<file path="src/rtl/pulse_rate_meter_pkg.sv">
// Shared constants and FSM encoding for the pulse rate meter.
package pulse_meter_pkg;

  localparam int CNT_W      = 14;
  localparam int SAT_VAL    = 9999;
  localparam int BCD_DIGITS = 4;
  localparam int BCD_W      = 4 * BCD_DIGITS;

  typedef enum logic [1:0] {
    IDLE       = 2'd0,
    CONV_RATE  = 2'd1,
    CONV_TOTAL = 2'd2,
    PUBLISH    = 2'd3
  } meter_state_e;

endpackage

</file>
<file path="src/rtl/pulse_rate_meter_if.sv">
// Pulse input, enable and display-facing results of the rate meter.
interface pulse_rate_meter_if;
  import pulse_meter_pkg::*;

  logic             pulse;
  logic             en;
  logic [BCD_W-1:0] rate_bcd;
  logic [BCD_W-1:0] total_bcd;
  logic             rate_valid;
  logic             overflow;

  modport master (
    output pulse, en,
    input  rate_bcd, total_bcd, rate_valid, overflow
  );

  modport slave (
    input  pulse, en,
    output rate_bcd, total_bcd, rate_valid, overflow
  );

endinterface

</file>
<file path="src/rtl/pulse_rate_meter_bin2bcd_seq.sv">
// Sequential double-dabble converter: one shift-add-3 step per clock.
// The first step is taken in the start cycle itself, so done arrives
// exactly CNT_W cycles after start is sampled.
module bin2bcd_seq
  import pulse_meter_pkg::*;
#(
  parameter int CNT_W = pulse_meter_pkg::CNT_W
) (
  input  logic             clk,
  input  logic             rst,
  input  logic             start,
  input  logic [CNT_W-1:0] bin,
  output logic [BCD_W-1:0] bcd,
  output logic             done
);

  localparam int IT_W = $clog2(CNT_W + 1);

  logic [BCD_W-1:0] bcd_q;
  logic [CNT_W-1:0] bin_q;
  logic [IT_W-1:0]  iter_q;
  logic             done_q;

  logic [BCD_W-1:0] src_bcd;
  logic [CNT_W-1:0] src_bin;
  logic [BCD_W-1:0] adj_bcd;
  logic [BCD_W-1:0] step_bcd;
  logic [CNT_W-1:0] step_bin;

  // One double-dabble step: add 3 to any digit >= 5, then shift left by one.
  always_comb begin
    src_bcd = start ? '0 : bcd_q;
    src_bin = start ? bin : bin_q;
    adj_bcd = src_bcd;
    for (int d = 0; d < BCD_DIGITS; d++) begin
      if (src_bcd[4*d +: 4] >= 4'd5) begin
        adj_bcd[4*d +: 4] = src_bcd[4*d +: 4] + 4'd3;
      end
    end
    step_bcd = {adj_bcd[BCD_W-2:0], src_bin[CNT_W-1]};
    step_bin = {src_bin[CNT_W-2:0], 1'b0};
  end

  // Iteration down-counter; done pulses once, after the last step lands.
  always_ff @(posedge clk) begin
    if (rst) begin
      bcd_q  <= '0;
      bin_q  <= '0;
      iter_q <= '0;
      done_q <= 1'b0;
    end else begin
      done_q <= 1'b0;
      if (start) begin
        bcd_q  <= step_bcd;
        bin_q  <= step_bin;
        iter_q <= IT_W'(CNT_W - 1);
      end else if (iter_q != '0) begin
        bcd_q  <= step_bcd;
        bin_q  <= step_bin;
        iter_q <= iter_q - 1'b1;
        if (iter_q == IT_W'(1)) begin
          done_q <= 1'b1;
        end
      end
    end
  end

  assign bcd  = bcd_q;
  assign done = done_q;

endmodule

</file>
<file path="src/rtl/pulse_rate_meter.sv">
// Pulse rate meter: counts rising edges of pulse per fixed window, keeps a
// saturating running total, and publishes both as 4-digit BCD through one
// shared sequential converter.
//
// state      | meaning
// -----------+-----------------------------------------------------------
// IDLE       | waiting for the window terminal cycle
// CONV_RATE  | converter busy on rate_hold; result stashed on done
// CONV_TOTAL | converter busy on total_hold; outputs loaded on done
// PUBLISH    | new rate/total on the outputs, rate_valid high one cycle
module pulse_rate_meter
  import pulse_meter_pkg::*;
#(
  parameter int WINDOW_CYCLES = 100_000_000,
  parameter int CNT_W         = pulse_meter_pkg::CNT_W,
  parameter int SAT_VAL       = pulse_meter_pkg::SAT_VAL
) (
  input  logic               clk,
  input  logic               rst,
  pulse_rate_meter_if.slave  bus
);

  // The full convert/publish sequence must finish before the next window closes.
  if (WINDOW_CYCLES < 2 * CNT_W + 4) begin : g_window_too_short
    $error("pulse_rate_meter: WINDOW_CYCLES shorter than the conversion sequence");
  end

  localparam int WIN_W = (WINDOW_CYCLES > 1) ? $clog2(WINDOW_CYCLES) : 1;
  localparam logic [WIN_W-1:0] WIN_LAST = WIN_W'(WINDOW_CYCLES - 1);
  localparam logic [CNT_W-1:0] SAT      = CNT_W'(SAT_VAL);

  meter_state_e     state_q, state_d;
  logic             conv_start_q;
  logic             conv_done;
  logic [BCD_W-1:0] conv_bcd;
  logic [CNT_W-1:0] conv_bin;

  logic             pulse_q;
  logic             pulse_edge;
  logic             win_end;
  logic [WIN_W-1:0] win_cnt;
  logic [CNT_W-1:0] rate_acc, rate_next, rate_hold;
  logic [CNT_W-1:0] total, total_next, total_hold;
  logic             overflow_q;

  logic [BCD_W-1:0] rate_stash;
  logic [BCD_W-1:0] rate_bcd_q;
  logic [BCD_W-1:0] total_bcd_q;

  // Edge detect, terminal-cycle decode and saturating increments.
  always_comb begin
    pulse_edge = bus.en & bus.pulse & ~pulse_q;
    win_end    = bus.en && (win_cnt == WIN_LAST);
    rate_next  = (pulse_edge && (rate_acc != SAT)) ? rate_acc + 1'b1 : rate_acc;
    total_next = (pulse_edge && (total != SAT)) ? total + 1'b1 : total;
  end

  // Window counter, accumulators and terminal-cycle snapshots.
  // pulse_q resets high so a pulse already high at reset release is not an edge.
  always_ff @(posedge clk) begin
    if (rst) begin
      pulse_q    <= 1'b1;
      win_cnt    <= '0;
      rate_acc   <= '0;
      total      <= '0;
      rate_hold  <= '0;
      total_hold <= '0;
      overflow_q <= 1'b0;
    end else begin
      pulse_q <= bus.pulse;
      total   <= total_next;
      if (pulse_edge && (total == SAT)) begin
        overflow_q <= 1'b1;
      end
      if (!bus.en) begin
        win_cnt  <= '0;
        rate_acc <= '0;
      end else if (win_end) begin
        win_cnt    <= '0;
        rate_acc   <= '0;
        rate_hold  <= rate_next;
        total_hold <= total_next;
      end else begin
        win_cnt  <= win_cnt + 1'b1;
        rate_acc <= rate_next;
      end
    end
  end

  // Next-state logic for the convert/publish sequence.
  always_comb begin
    state_d = state_q;
    case (state_q)
      IDLE:       if (win_end)   state_d = CONV_RATE;
      CONV_RATE:  if (conv_done) state_d = CONV_TOTAL;
      CONV_TOTAL: if (conv_done) state_d = PUBLISH;
      PUBLISH:                   state_d = IDLE;
      default:                   state_d = IDLE;
    endcase
  end

  // State register; conv_start is a one-cycle pulse on entry to a convert state.
  always_ff @(posedge clk) begin
    if (rst) begin
      state_q      <= IDLE;
      conv_start_q <= 1'b0;
    end else begin
      state_q      <= state_d;
      conv_start_q <= (state_d != state_q) &&
                      ((state_d == CONV_RATE) || (state_d == CONV_TOTAL));
    end
  end

  assign conv_bin = (state_q == CONV_TOTAL) ? total_hold : rate_hold;

  bin2bcd_seq #(
    .CNT_W (CNT_W)
  ) u_bin2bcd (
    .clk   (clk),
    .rst   (rst),
    .start (conv_start_q),
    .bin   (conv_bin),
    .bcd   (conv_bcd),
    .done  (conv_done)
  );

  // Capture converter results; both outputs change together entering PUBLISH.
  always_ff @(posedge clk) begin
    if (rst) begin
      rate_stash  <= '0;
      rate_bcd_q  <= '0;
      total_bcd_q <= '0;
    end else if (conv_done) begin
      if (state_q == CONV_RATE) begin
        rate_stash <= conv_bcd;
      end else if (state_q == CONV_TOTAL) begin
        rate_bcd_q  <= rate_stash;
        total_bcd_q <= conv_bcd;
      end
    end
  end

  assign bus.rate_bcd   = rate_bcd_q;
  assign bus.total_bcd  = total_bcd_q;
  assign bus.rate_valid = (state_q == PUBLISH);
  assign bus.overflow   = overflow_q;

endmodule

</file>
<file path="src/flat_wrapper.sv">
// flat-port wrapper written by rule: the top's interface ports become plain ports
module pulse_rate_meter_flat import pulse_meter_pkg::*;
#(
  parameter int WINDOW_CYCLES = 100_000_000,
  parameter int CNT_W         = pulse_meter_pkg::CNT_W,
  parameter int SAT_VAL       = pulse_meter_pkg::SAT_VAL
)
  (clk, rst, bus_pulse, bus_en, bus_rate_bcd, bus_total_bcd, bus_rate_valid, bus_overflow);
  pulse_rate_meter_if bus_i ();
  input  logic clk;
  input  logic rst;
  input wire logic [$bits(bus_i.pulse)-1:0] bus_pulse;
  input wire logic [$bits(bus_i.en)-1:0] bus_en;
  output wire logic [$bits(bus_i.rate_bcd)-1:0] bus_rate_bcd;
  output wire logic [$bits(bus_i.total_bcd)-1:0] bus_total_bcd;
  output wire logic [$bits(bus_i.rate_valid)-1:0] bus_rate_valid;
  output wire logic [$bits(bus_i.overflow)-1:0] bus_overflow;
  assign bus_i.pulse = bus_pulse;
  assign bus_i.en = bus_en;
  assign bus_rate_bcd = bus_i.rate_bcd;
  assign bus_total_bcd = bus_i.total_bcd;
  assign bus_rate_valid = bus_i.rate_valid;
  assign bus_overflow = bus_i.overflow;
  pulse_rate_meter #(.WINDOW_CYCLES(WINDOW_CYCLES), .CNT_W(CNT_W), .SAT_VAL(SAT_VAL)) u_core (.clk(clk), .rst(rst), .bus(bus_i));
endmodule
</file>
<file path="config.mk">
export PLATFORM = ihp-sg13g2
export DESIGN_NAME = pulse_rate_meter_flat
export DESIGN_NICKNAME = d
export VERILOG_FILES = /design/src/rtl/pulse_rate_meter_pkg.sv /design/src/rtl/pulse_rate_meter_if.sv /design/src/rtl/pulse_rate_meter_bin2bcd_seq.sv /design/src/rtl/pulse_rate_meter.sv /design/src/flat_wrapper.sv
export SDC_FILE = /design/constraint.sdc
export NUM_CORES = 1
export LEC_CHECK = 0
export ABC_AREA = 1
export BUFFER_PORTS_ARGS = -buffer_cell sg13g2_buf_1
export CAP_MARGIN = 20
export CORE_ASPECT_RATIO = 0.5
export CORE_MARGIN = 30
export CORE_UTILIZATION = 30
export CTS_BUF_LIST = sg13g2_buf_4 sg13g2_buf_8 sg13g2_buf_16
export DETAILED_ROUTE_END_ITERATION = 6
export GPL_TIMING_DRIVEN = 1
export PLACE_DENSITY = 0.58
export SYNTH_ARGS = -nofsm -noshare
export SYNTH_HDL_FRONTEND = slang
export SYNTH_HIERARCHICAL = 1
export SYNTH_SLANG_ARGS = --single-unit
</file>
<file path="constraint.sdc">
create_clock -name clk -period 1.8 [get_ports clk]
set_input_delay 0.36 -clock clk [delete_from_list [all_inputs] [get_ports clk]]
set_output_delay 0.36 -clock clk [all_outputs]
set_load 0.03 [all_outputs]
</file>
==> results of run 1 <==
==> flip-flops by register name (all words and copies together), names as in the netlist, 2 cells and up <==
name and count:
u_core/bus.total_bcd 16, u_core/win_cnt 27, u_core/u_bin2bcd/bin_q 13, u_core/u_bin2bcd/iter_q 4
u_core/total 14, u_core/state_q 2, u_core/bus.rate_bcd 16, u_core/u_bin2bcd/bcd 16
u_core/total_hold 14, u_core/rate_hold 14, u_core/rate_stash 16, u_core/rate_acc 14
==> area by class of cell <==
type,count,area [um2]
tie cells,170,1230
flip-flops and latches,170,8330
multi-input cells,529,4950
clock buffers,49,2220
clock inverters,10,54.4
inverters,99,566
fillers,2879,28000
repair buffers,135,1070
==> what timing repair did <==
item                       4_1_cts  5_1_grt
gates resized for setup          0        6
setup buffers                    0        9
setup endpoints to repair        0       22
==> synthesized netlist by cell type (all sizes together) <==
cell type	n	area [um2]
nand4	8	87.1
buf	44	370
and2	7	63.5
tiehi	2	14.5
a22oi	11	119
dfrbpq	170	8330
nor2	81	606
nand2	80	595
nor3	30	323
nand3b	3	38.1
a21oi	123	1120
xor2	2	29.0
nand2b	12	114
a221oi	4	58.1
nor2b	9	96.2
nand3	15	136
o21ai	106	962
nor4	5	54.4
xnor2	19	276
inv	99	559
mux2	14	254
==> cell families (layout without fill, tap and decap cells) <==
logic type             Yosys count  after routing  share of synthesized area
AND/OR/NAND/NOR                250            250                      0.149
AO/OA/AOI/OAI                  244            244                      0.159
flip-flops                     170            170                      0.586
buffers and inverters          143            293                     0.0654
XOR/XNOR                        21             21                     0.0215
multiplexers                    14             14                     0.0179
other                            2            170                    0.00102
==> worst register-to-register path: stages (launching register included) <==
cell	delay, ns
sg13g2_dfrbpq_2	0.19
sg13g2_nand2_2	0.06
sg13g2_nor2b_2	0.08
sg13g2_nand2_2	0.06
sg13g2_nor2b_2	0.08
sg13g2_nand2_2	0.07
sg13g2_nor2b_2	0.07
sg13g2_nand2_2	0.06
sg13g2_nor2b_2	0.07
sg13g2_nand4_1	0.14
sg13g2_nor3_2	0.13
sg13g2_nand4_1	0.10
sg13g2_buf_2	0.13
sg13g2_nor3_2	0.14
sg13g2_and2_2	0.15
sg13g2_nor2_2	0.03
sg13g2_nor2_1	0.04
==> per-layer routing <==
layer,share of wire,up-vias,GRT usage,wire (um)
Metal4,0.017,2,0,406
Metal1,-,3401,-,-
Metal2,0.56,2657,0.106,13700
Metal3,0.42,89,0.0646,10200
Metal5,0.00012,-,0,3
==> where the power goes <==
part / total (mW) / switching [mW] / internal, mW
Clock: 5.41 / 1.46 / 3.96
Combinational: 0.357 / 0.252 / 0.105
Sequential: 5.29 / 0.0529 / 5.24
Total: 11.1 / 1.76 / 9.30
==> path summary, 6_finish.rpt <==
path | startpoint | end | slack, ns
worst max-delay path | u_core/win_cnt[0]$_SDFF_PP0_ | u_core/win_cnt[26]$_SDFF_PP0_ | 0.07
worst min-delay path | bus_pulse | u_core/pulse_q$_SDFF_PP1_ | 0.25
worst max register to register | u_core/win_cnt[0]$_SDFF_PP0_ | u_core/win_cnt[26]$_SDFF_PP0_ | 0.07
worst min register to register | u_core/win_cnt[24]$_SDFF_PP0_ | u_core/win_cnt[24]$_SDFF_PP0_ | 0.29
==> layout by cell type, fill, tap and decap left out <==
master           count
sg13g2_a21oi_1     122
sg13g2_a21oi_2       1
sg13g2_a221oi_1      4
sg13g2_a22oi_1      11
sg13g2_and2_1        6
sg13g2_and2_2        1
sg13g2_buf_1       122
sg13g2_buf_16       49
sg13g2_buf_2         8
sg13g2_buf_4         1
sg13g2_buf_8         4
sg13g2_dfrbpq_1    169
sg13g2_dfrbpq_2      1
sg13g2_inv_1       104
sg13g2_inv_2         2
sg13g2_inv_4         2
sg13g2_inv_8         1
sg13g2_mux2_1       14
sg13g2_nand2_1      74
sg13g2_nand2_2       6
sg13g2_nand2b_1     11
sg13g2_nand2b_2      1
sg13g2_nand3_1      15
sg13g2_nand3b_1      3
sg13g2_nand4_1       8
sg13g2_nor2_1       75
sg13g2_nor2_2        6
sg13g2_nor2b_1       5
sg13g2_nor2b_2       4
sg13g2_nor3_1       22
sg13g2_nor3_2        8
sg13g2_nor4_1        5
sg13g2_o21ai_1     106
sg13g2_tiehi       170
sg13g2_xnor2_1      19
sg13g2_xor2_1        2
==> results.cfg, run 1 <==
[run_status]
status = complete, but fails checks
failed_checks = fanout limit

[route]
detail_route.wl_per_cell_um = 20.9
viasPerCell = 5.29
detailedRoute.firstIterationViolations = 222
wirelength_um = 24300
route.antenna.remaining_nets = 0
remaining_drc_errors = 0
vias = 6149
drt_pre_antenna_iters = 4

[cells_and_area]
design_area_um2 = 18400
post_route_cells_drive_above_1_share = 0.0818
n_antenna_cell = 0
utilization = 0.397
nets = 1158
stdcell_count = 1162
area_growth_syn_to_layout_pct = 29.7

[global_route]
number_of_global_route_vias_before_repair = 6329
grt_usage = 0.0414
global_route_wire_length_before_repair_um = 39300
antenna_found_initial = 0
grt_start_max_net_pins = 17
gr-total-overflow = 0

[clock_network]
cts_htree_levels = 5
maximum_clock_path_buffer_count = 3
root_buffer = sg13g2_buf_16
cts_inserted_buffers = 49
ctsHoldBuffers = 0
tritoncts = built
worst_skew_pair.late_latency_ns = 0.29
clock_sinks = 170
cts.reportedPaths.clkPinSlew_ns = 0.02

[critical_path]
startpoint_type = flop
critical_path.max_stage_delay_ns = 0.19
timing.critical_path.required_ns = 1.97
timing.critical_path.arrival_ns = 1.90
cp_num_buf_inv = 1
cp_top_family = simple AND/OR/NAND/NOR gates
worstPathCellList = nand2_2, nor2b_2, nand2_2, nor2b_2, nand2_2, nor2b_2, nand2_2, nor2b_2, nand4_1, nor3_2, nand4_1, buf_2, nor3_2, and2_2, nor2_2, nor2_1
timing.reg2reg.worst_path_depth = 16
critical_path_peak_fanout = 6
path_depth = 16
critPathCaptureType = flop
crit_path_top_delay_cell = sg13g2_dfrbpq_2
crit_type = flop to flop

[sta]
finalHoldViolations = 0
finalHoldWorstSlack_ns = 0.252
setup_tns_ns = 0
max_slew_margin = 0.855
drv_slew = 0
setup_slack_ns = 0.0707
setup-violations-final = 0
finClkSkew_ns = 0.00763
grt_setup_unrepaired = yes
fanout_violations = 1
fmax_mhz = 578
final_min_period_over_clock_period = 0.961
timing_worst_slew_pin_value_ns = 0.364
timing.final.crit_period_ns = 1.73

[synth]
post_synth_inst_count = 844
synth-seq-cells = 170
synth_seq_area_share = 0.586
synth_unique_cells = 32
syn_area_um2 = 14200
syn_area_per_cell_um2 = 16.8
ys_warn_count = 5

[placement]
port_buffers = 37
pre_cts_ws_ns = -0.0707
dp_hpwl_um = 18600
instance_area_at_placement_um2 = 16100
place.gp.congestion = 0.468
place.detailed.instances = 1094

[floorplanning]
area_of_the_die_um2 = 78600
core_rows = 40
core_um2 = 46400
ios = 38
floorplan.die.width_um = 368
floorplan.tapcells = 0
initial_core_util = 0.306
die_y_um = 214

[pwr]
max_rail_drop_vdd_mv = 8.53
power.density_cell_area_nw_per_um2 = 600
p_leak_nw = 1850
total_power_mw = 11.1

[run]
maxCapViolCount = 0

[hold_path]
holdPathStages = 3
class_of_the_worst_hold_path = primary input to flop
Power figures use the tool's default switching activity.
==> inputs of run 2 (changes only) <==
CORE_UTILIZATION = 43   (was 30)
PLACE_DENSITY = 0.74   (was 0.58)
==> results.cfg, run 2 (synthesis gave the netlist of run 1 again) <==
[run_status]
status = complete, but fails checks
failed_checks = fanout limit

[route]
detailedRoute.firstIterationViolations = 341
vias = 6332
remaining_drc_errors = 0
drt_pre_antenna_iters = 4
viasPerCell = 5.43
wirelength_um = 24600
detail_route.wl_per_cell_um = 21.1
route.antenna.remaining_nets = 0

[global_route]
grt_usage = 0.0531
antenna_found_initial = 0
number_of_global_route_vias_before_repair = 6325
global_route_wire_length_before_repair_um = 39200
grt_start_max_net_pins = 17
gr-total-overflow = 0

[clock_network]
worst_skew_pair.late_latency_ns = 0.37
cts_htree_levels = 5
maximum_clock_path_buffer_count = 3
tritoncts = built
ctsHoldBuffers = 0
root_buffer = sg13g2_buf_8
clock_sinks = 170
cts_inserted_buffers = 49
cts.reportedPaths.clkPinSlew_ns = 0.03

[pwr]
power.density_cell_area_nw_per_um2 = 539
max_rail_drop_vdd_mv = 7.76
p_leak_nw = 984

[sta]
max_slew_margin = 0.890
setup_tns_ns = 0
drv_slew = 0
grt_setup_unrepaired = yes
timing.final.crit_period_ns = 1.76
final_min_period_over_clock_period = 0.977
fanout_violations = 1
setup-violations-final = 0
fmax_mhz = 569
finalHoldWorstSlack_ns = 0.166
timing_worst_slew_pin_value_ns = 0.276
finClkSkew_ns = 0.00793
finalHoldViolations = 0

[floorplanning]
floorplan.tapcells = 0
area_of_the_die_um2 = 59800
initial_core_util = 0.443
floorplan.die.width_um = 317
core_rows = 33
core_um2 = 32000
die_y_um = 189
ios = 38

[cells_and_area]
area_growth_syn_to_layout_pct = 24.6
num-fill-cells = 1740
multi_input_area_um2 = 4980
top_register = u_core/win_cnt
nets = 1163
utilization = 0.553
mostFrequentLayoutCells = sg13g2_tiehi (170), sg13g2_dfrbpq_1 (168), sg13g2_buf_1 (131)
largest_register_ff_count = 27
post_route_cells_drive_above_1_share = 0.0831
layout.cells.most_common = sg13g2_tiehi
final-seq-area_um2 = 8330
n_antenna_cell = 0

[critical_path]
worst-r2r-setup-slack_ns = 0.04
timing.critical_path.arrival_ns = 1.99
startpoint_type = flop
timing.critical_path.required_ns = 2.03
critical_path_peak_fanout = 4
critPathCaptureType = flop
crit_type = flop to flop

[placement]
place.gp.congestion = 0.476
port_buffers = 37
dp_hpwl_um = 18200

[hold_path]
class_of_the_worst_hold_path = primary input to flop

[run]
maxCapViolCount = 0
==> run 2: cell count changes in the layout (fill, tap and decap cells not counted), sizes merged <==
cell | before | now
buf | 184 | 189
==> run 2: worst max-delay path: stages, from the launching register on <==
cell	delay (ns)
sg13g2_dfrbpq_2	0.19
sg13g2_nand2_2	0.06
sg13g2_nor2b_2	0.08
sg13g2_nand2_2	0.08
sg13g2_nor2b_2	0.08
sg13g2_nand2_2	0.07
sg13g2_nor2b_2	0.08
sg13g2_nand2_2	0.07
sg13g2_nor2b_2	0.06
sg13g2_nand4_1	0.14
sg13g2_nor3_2	0.12
sg13g2_nand4_1	0.13
sg13g2_buf_2	0.13
sg13g2_nor3_2	0.14
sg13g2_a21oi_1	0.11
sg13g2_nor3_1	0.11
==> run 2: area by class of cell <==
class                           count  share of cell area
Clock buffer                       49              0.0850
Sequential cell                   170               0.471
Timing Repair Buffer              140              0.0583
Clock inverter                     10             0.00308
Tie cell                          170              0.0697
Inverter                           99              0.0321
Multi-Input combinational cell    529               0.281
==> run 2: timing repair <==
| item | in CTS | in global routing |
|---|---|---|
| gates cloned | 0 | 0 |
| setup endpoints to repair | 2 | 15 |
| pin swaps | 3 | 8 |
| gates resized for setup | 2 | 12 |
| setup buffers | 10 | 8 |
==> run 2: final timing paths <==
check | from | cells past startpoint | to
worst min-delay path | bus_pulse | 3 | u_core/pulse_q$_SDFF_PP1_
worst max-delay path | u_core/win_cnt[0]$_SDFF_PP0_ | 15 | u_core/win_cnt[24]$_SDFF_PP0_
worst min register to register | u_core/rate_stash[13]$_SDFFE_PP0P_ | 2 | u_core/rate_stash[13]$_SDFFE_PP0P_
worst max register to register | u_core/win_cnt[0]$_SDFF_PP0_ | 15 | u_core/win_cnt[24]$_SDFF_PP0_
==> run 2: metal layers <==
layer	vias up	wire length [um]	track usage
Metal4	0	782	0.00113
Metal5	-	0	0
Metal3	155	9750	0.0788
Metal1	3407	-	-
Metal2	2770	14100	0.139
==> run 2: metrics by stage <==
| step | area [um2] | worst slack (ns) | instances | total power [mW] |
|---|---|---|---|---|
| floorplan | 15400 | -0.0443 | 1012 | 5.58 |
| global placement | 16000 | -0.0403 | 1092 | 5.64 |
| detailed placement | 16000 | -0.100 | 1092 | 5.67 |
| CTS | 17600 | 0.000544 | 1161 | 9.56 |
| global route | 17700 | -0.138 | 1167 | 9.79 |
| finish | 17700 | 0.0414 | 1167 | 9.54 |
==> run 2: where the power goes <==
group | switching, mW | internal [mW] | total [mW]
combinational | 0.261 | 0.101 | 0.361
sequential | 0.0522 | 5.23 | 5.28
clock | 1.24 | 2.65 | 3.89
==> inputs of run 3 (changes only) <==
PLACE_DENSITY = not set   (was 0.74)
PLACE_DENSITY_LB_ADDON = 0.3   (was not set)
REMOVE_ABC_BUFFERS = 1   (was not set)
==> results.cfg, run 3 (synthesis gave the netlist of run 1 again) <==
[cells_and_area]
multi_input_area_um2 = 4950
n_antenna_cell = 0
utilization = 0.549
final-seq-area_um2 = 8330
layout.cells.most_common = sg13g2_tiehi
design_area_um2 = 17600
nets = 1149
top_register = u_core/win_cnt
stdcell_count = 1153
mostFrequentLayoutCells = sg13g2_tiehi (170), sg13g2_dfrbpq_1 (168), sg13g2_a21oi_1 (122)
area_growth_syn_to_layout_pct = 23.9
post_route_cells_drive_above_1_share = 0.0807
num-fill-cells = 1751
largest_register_ff_count = 27

[global_route]
global_route_wire_length_before_repair_um = 37700
gr-total-overflow = 0
grt_start_max_net_pins = 17
antenna_found_initial = 0
number_of_global_route_vias_before_repair = 6220
grt_usage = 0.0512

[sta]
fanout_violations = 1
drv_slew = 0
timing_worst_slew_pin_value_ns = 0.278
max_slew_margin = 0.889
finalHoldViolations = 0
setup-violations-final = 0
finalHoldWorstSlack_ns = 0.172
final_min_period_over_clock_period = 0.945
timing.final.crit_period_ns = 1.70
fmax_mhz = 588
grt_setup_unrepaired = yes
finClkSkew_ns = 0.00552
setup_slack_ns = 0.0995

[critical_path]
cp_top_family = simple AND/OR/NAND/NOR gates
critical_path.startpoint = u_core/win_cnt[0]$_SDFF_PP0_
crit_type = flop to flop
critPathCaptureType = flop
cp_num_buf_inv = 1
reg2reg_to = u_core/win_cnt[26]$_SDFF_PP0_
crit_path_top_delay_cell = sg13g2_dfrbpq_2
path_depth = 16
rr_startpoint = u_core/win_cnt[0]$_SDFF_PP0_
worst-r2r-setup-slack_ns = 0.1
critical_path_peak_fanout = 4
timing.critical_path.arrival_ns = 1.95
critical_path.max_stage_delay_ns = 0.19
startpoint_type = flop
timing.critical_path.required_ns = 2.05
timing.reg2reg.worst_path_depth = 16
crit_end = u_core/win_cnt[26]$_SDFF_PP0_
worstPathCellList = nand2_2, nor2b_2, nand2_2, nor2b_2, nand2_2, nor2b_2, nand2_2, nor2b_2, nand4_1, nor3_2, nand4_1, buf_2, nor3_2, and2_1, nor2_2, nor2_2

[floorplanning]
floorplan.tapcells = 0
initial_core_util = 0.443
floorplan.die.width_um = 317
die_y_um = 189
core_rows = 33
area_of_the_die_um2 = 59800
ios = 38
core_um2 = 32000

[route]
route.antenna.remaining_nets = 0
detailedRoute.firstIterationViolations = 230
drt_pre_antenna_iters = 4
detail_route.wl_per_cell_um = 20.4
wirelength_um = 23500
vias = 6048
remaining_drc_errors = 0
viasPerCell = 5.25

[placement]
place.detailed.instances = 1087
place.gp.congestion = 0.472
pre_cts_ws_ns = -0.0249
dp_hpwl_um = 17400
instance_area_at_placement_um2 = 16000
port_buffers = 37

[pwr]
p_leak_nw = 990
power.internal_mw = 7.98
power.density_cell_area_nw_per_um2 = 542
switching_share = 0.163
p_sw_mw = 1.55
seq_power_share = 0.553
power_frac_comb = 0.037
max_rail_drop_vdd_mv = 15.3
clockPowerShare = 0.410

[hold_path]
holdPathStages = 3
class_of_the_worst_hold_path = primary input to flop
holdCritStartpoint = bus_pulse

[run_status]
status = complete, but fails checks
failed_checks = fanout limit

[run]
maxCapViolCount = 0

[clock_network]
worst_skew_pair.late_latency_ns = 0.37
cts_inserted_buffers = 49
ctsHoldBuffers = 0
maximum_clock_path_buffer_count = 3
tritoncts = built
root_buffer = sg13g2_buf_8
clock_sinks = 170
cts_htree_levels = 5
cts.reportedPaths.clkPinSlew_ns = 0.03
## run 3: worst min-delay path, stage by stage
cell	delay [ns]
sg13g2_buf_1	0.07
sg13g2_inv_4	0.03
sg13g2_nand2_1	0.04
## run 3: how the worst min path moves through the flow
stage | end | slack, ns
after floorplan | u_core/win_cnt[0]$_SDFF_PP0_ | 0.25
after global placement | u_core/win_cnt[0]$_SDFF_PP0_ | 0.26
after detailed placement | u_core/win_cnt[0]$_SDFF_PP0_ | 0.26
after CTS | u_core/pulse_q$_SDFF_PP1_ | 0.15
after global routing | u_core/pulse_q$_SDFF_PP1_ | 0.16
final | u_core/pulse_q$_SDFF_PP1_ | 0.17
## run 3: metal layers
metal | routed length [um] | vias up | global-route usage
Metal5 | 0 | - | 0
Metal4 | 185 | 0 | 0
Metal3 | 9890 | 58 | 0.0805
Metal2 | 13500 | 2610 | 0.129
Metal1 | - | 3380 | -
## run 3: power groups by stage
| stage | logic, mW | registers [mW] | clock network (mW) |
|---|---|---|---|
| 2_1_floorplan | 0.245 | 5.30 | 0 |
| 3_3_place_gp | 0.328 | 5.32 | 0 |
| 3_5_place_dp | 0.338 | 5.32 | 0 |
| 4_1_cts | 0.341 | 5.28 | 3.96 |
| 5_1_grt | 0.400 | 5.28 | 4.13 |
| 6_report | 0.350 | 5.28 | 3.91 |
## run 3: final cells by class
cell class / count / share of cell area
clock buffer: 49 / 0.0855
multi-input combinational: 529 / 0.281
sequential: 170 / 0.473
clock inverter: 10 / 0.00309
timing repair buffer: 126 / 0.0551
inverter: 99 / 0.0318
tie: 170 / 0.0701
## run 3: per-stage QoR
stage / setup TNS [ns] / power (mW)
after detailed placement: -0.0705 / 5.66
after global routing: -0.0425 / 9.81
after global placement: 0 / 5.65
final: 0 / 9.53
after floorplan: -20.83 / 5.55
after CTS: 0 / 9.57
## run 3: repair_timing
action,CTS,global route
setup buffers,0,7
setup endpoints to repair,0,9
endpoints found under the hold margin,0,0
resized for setup,0,7
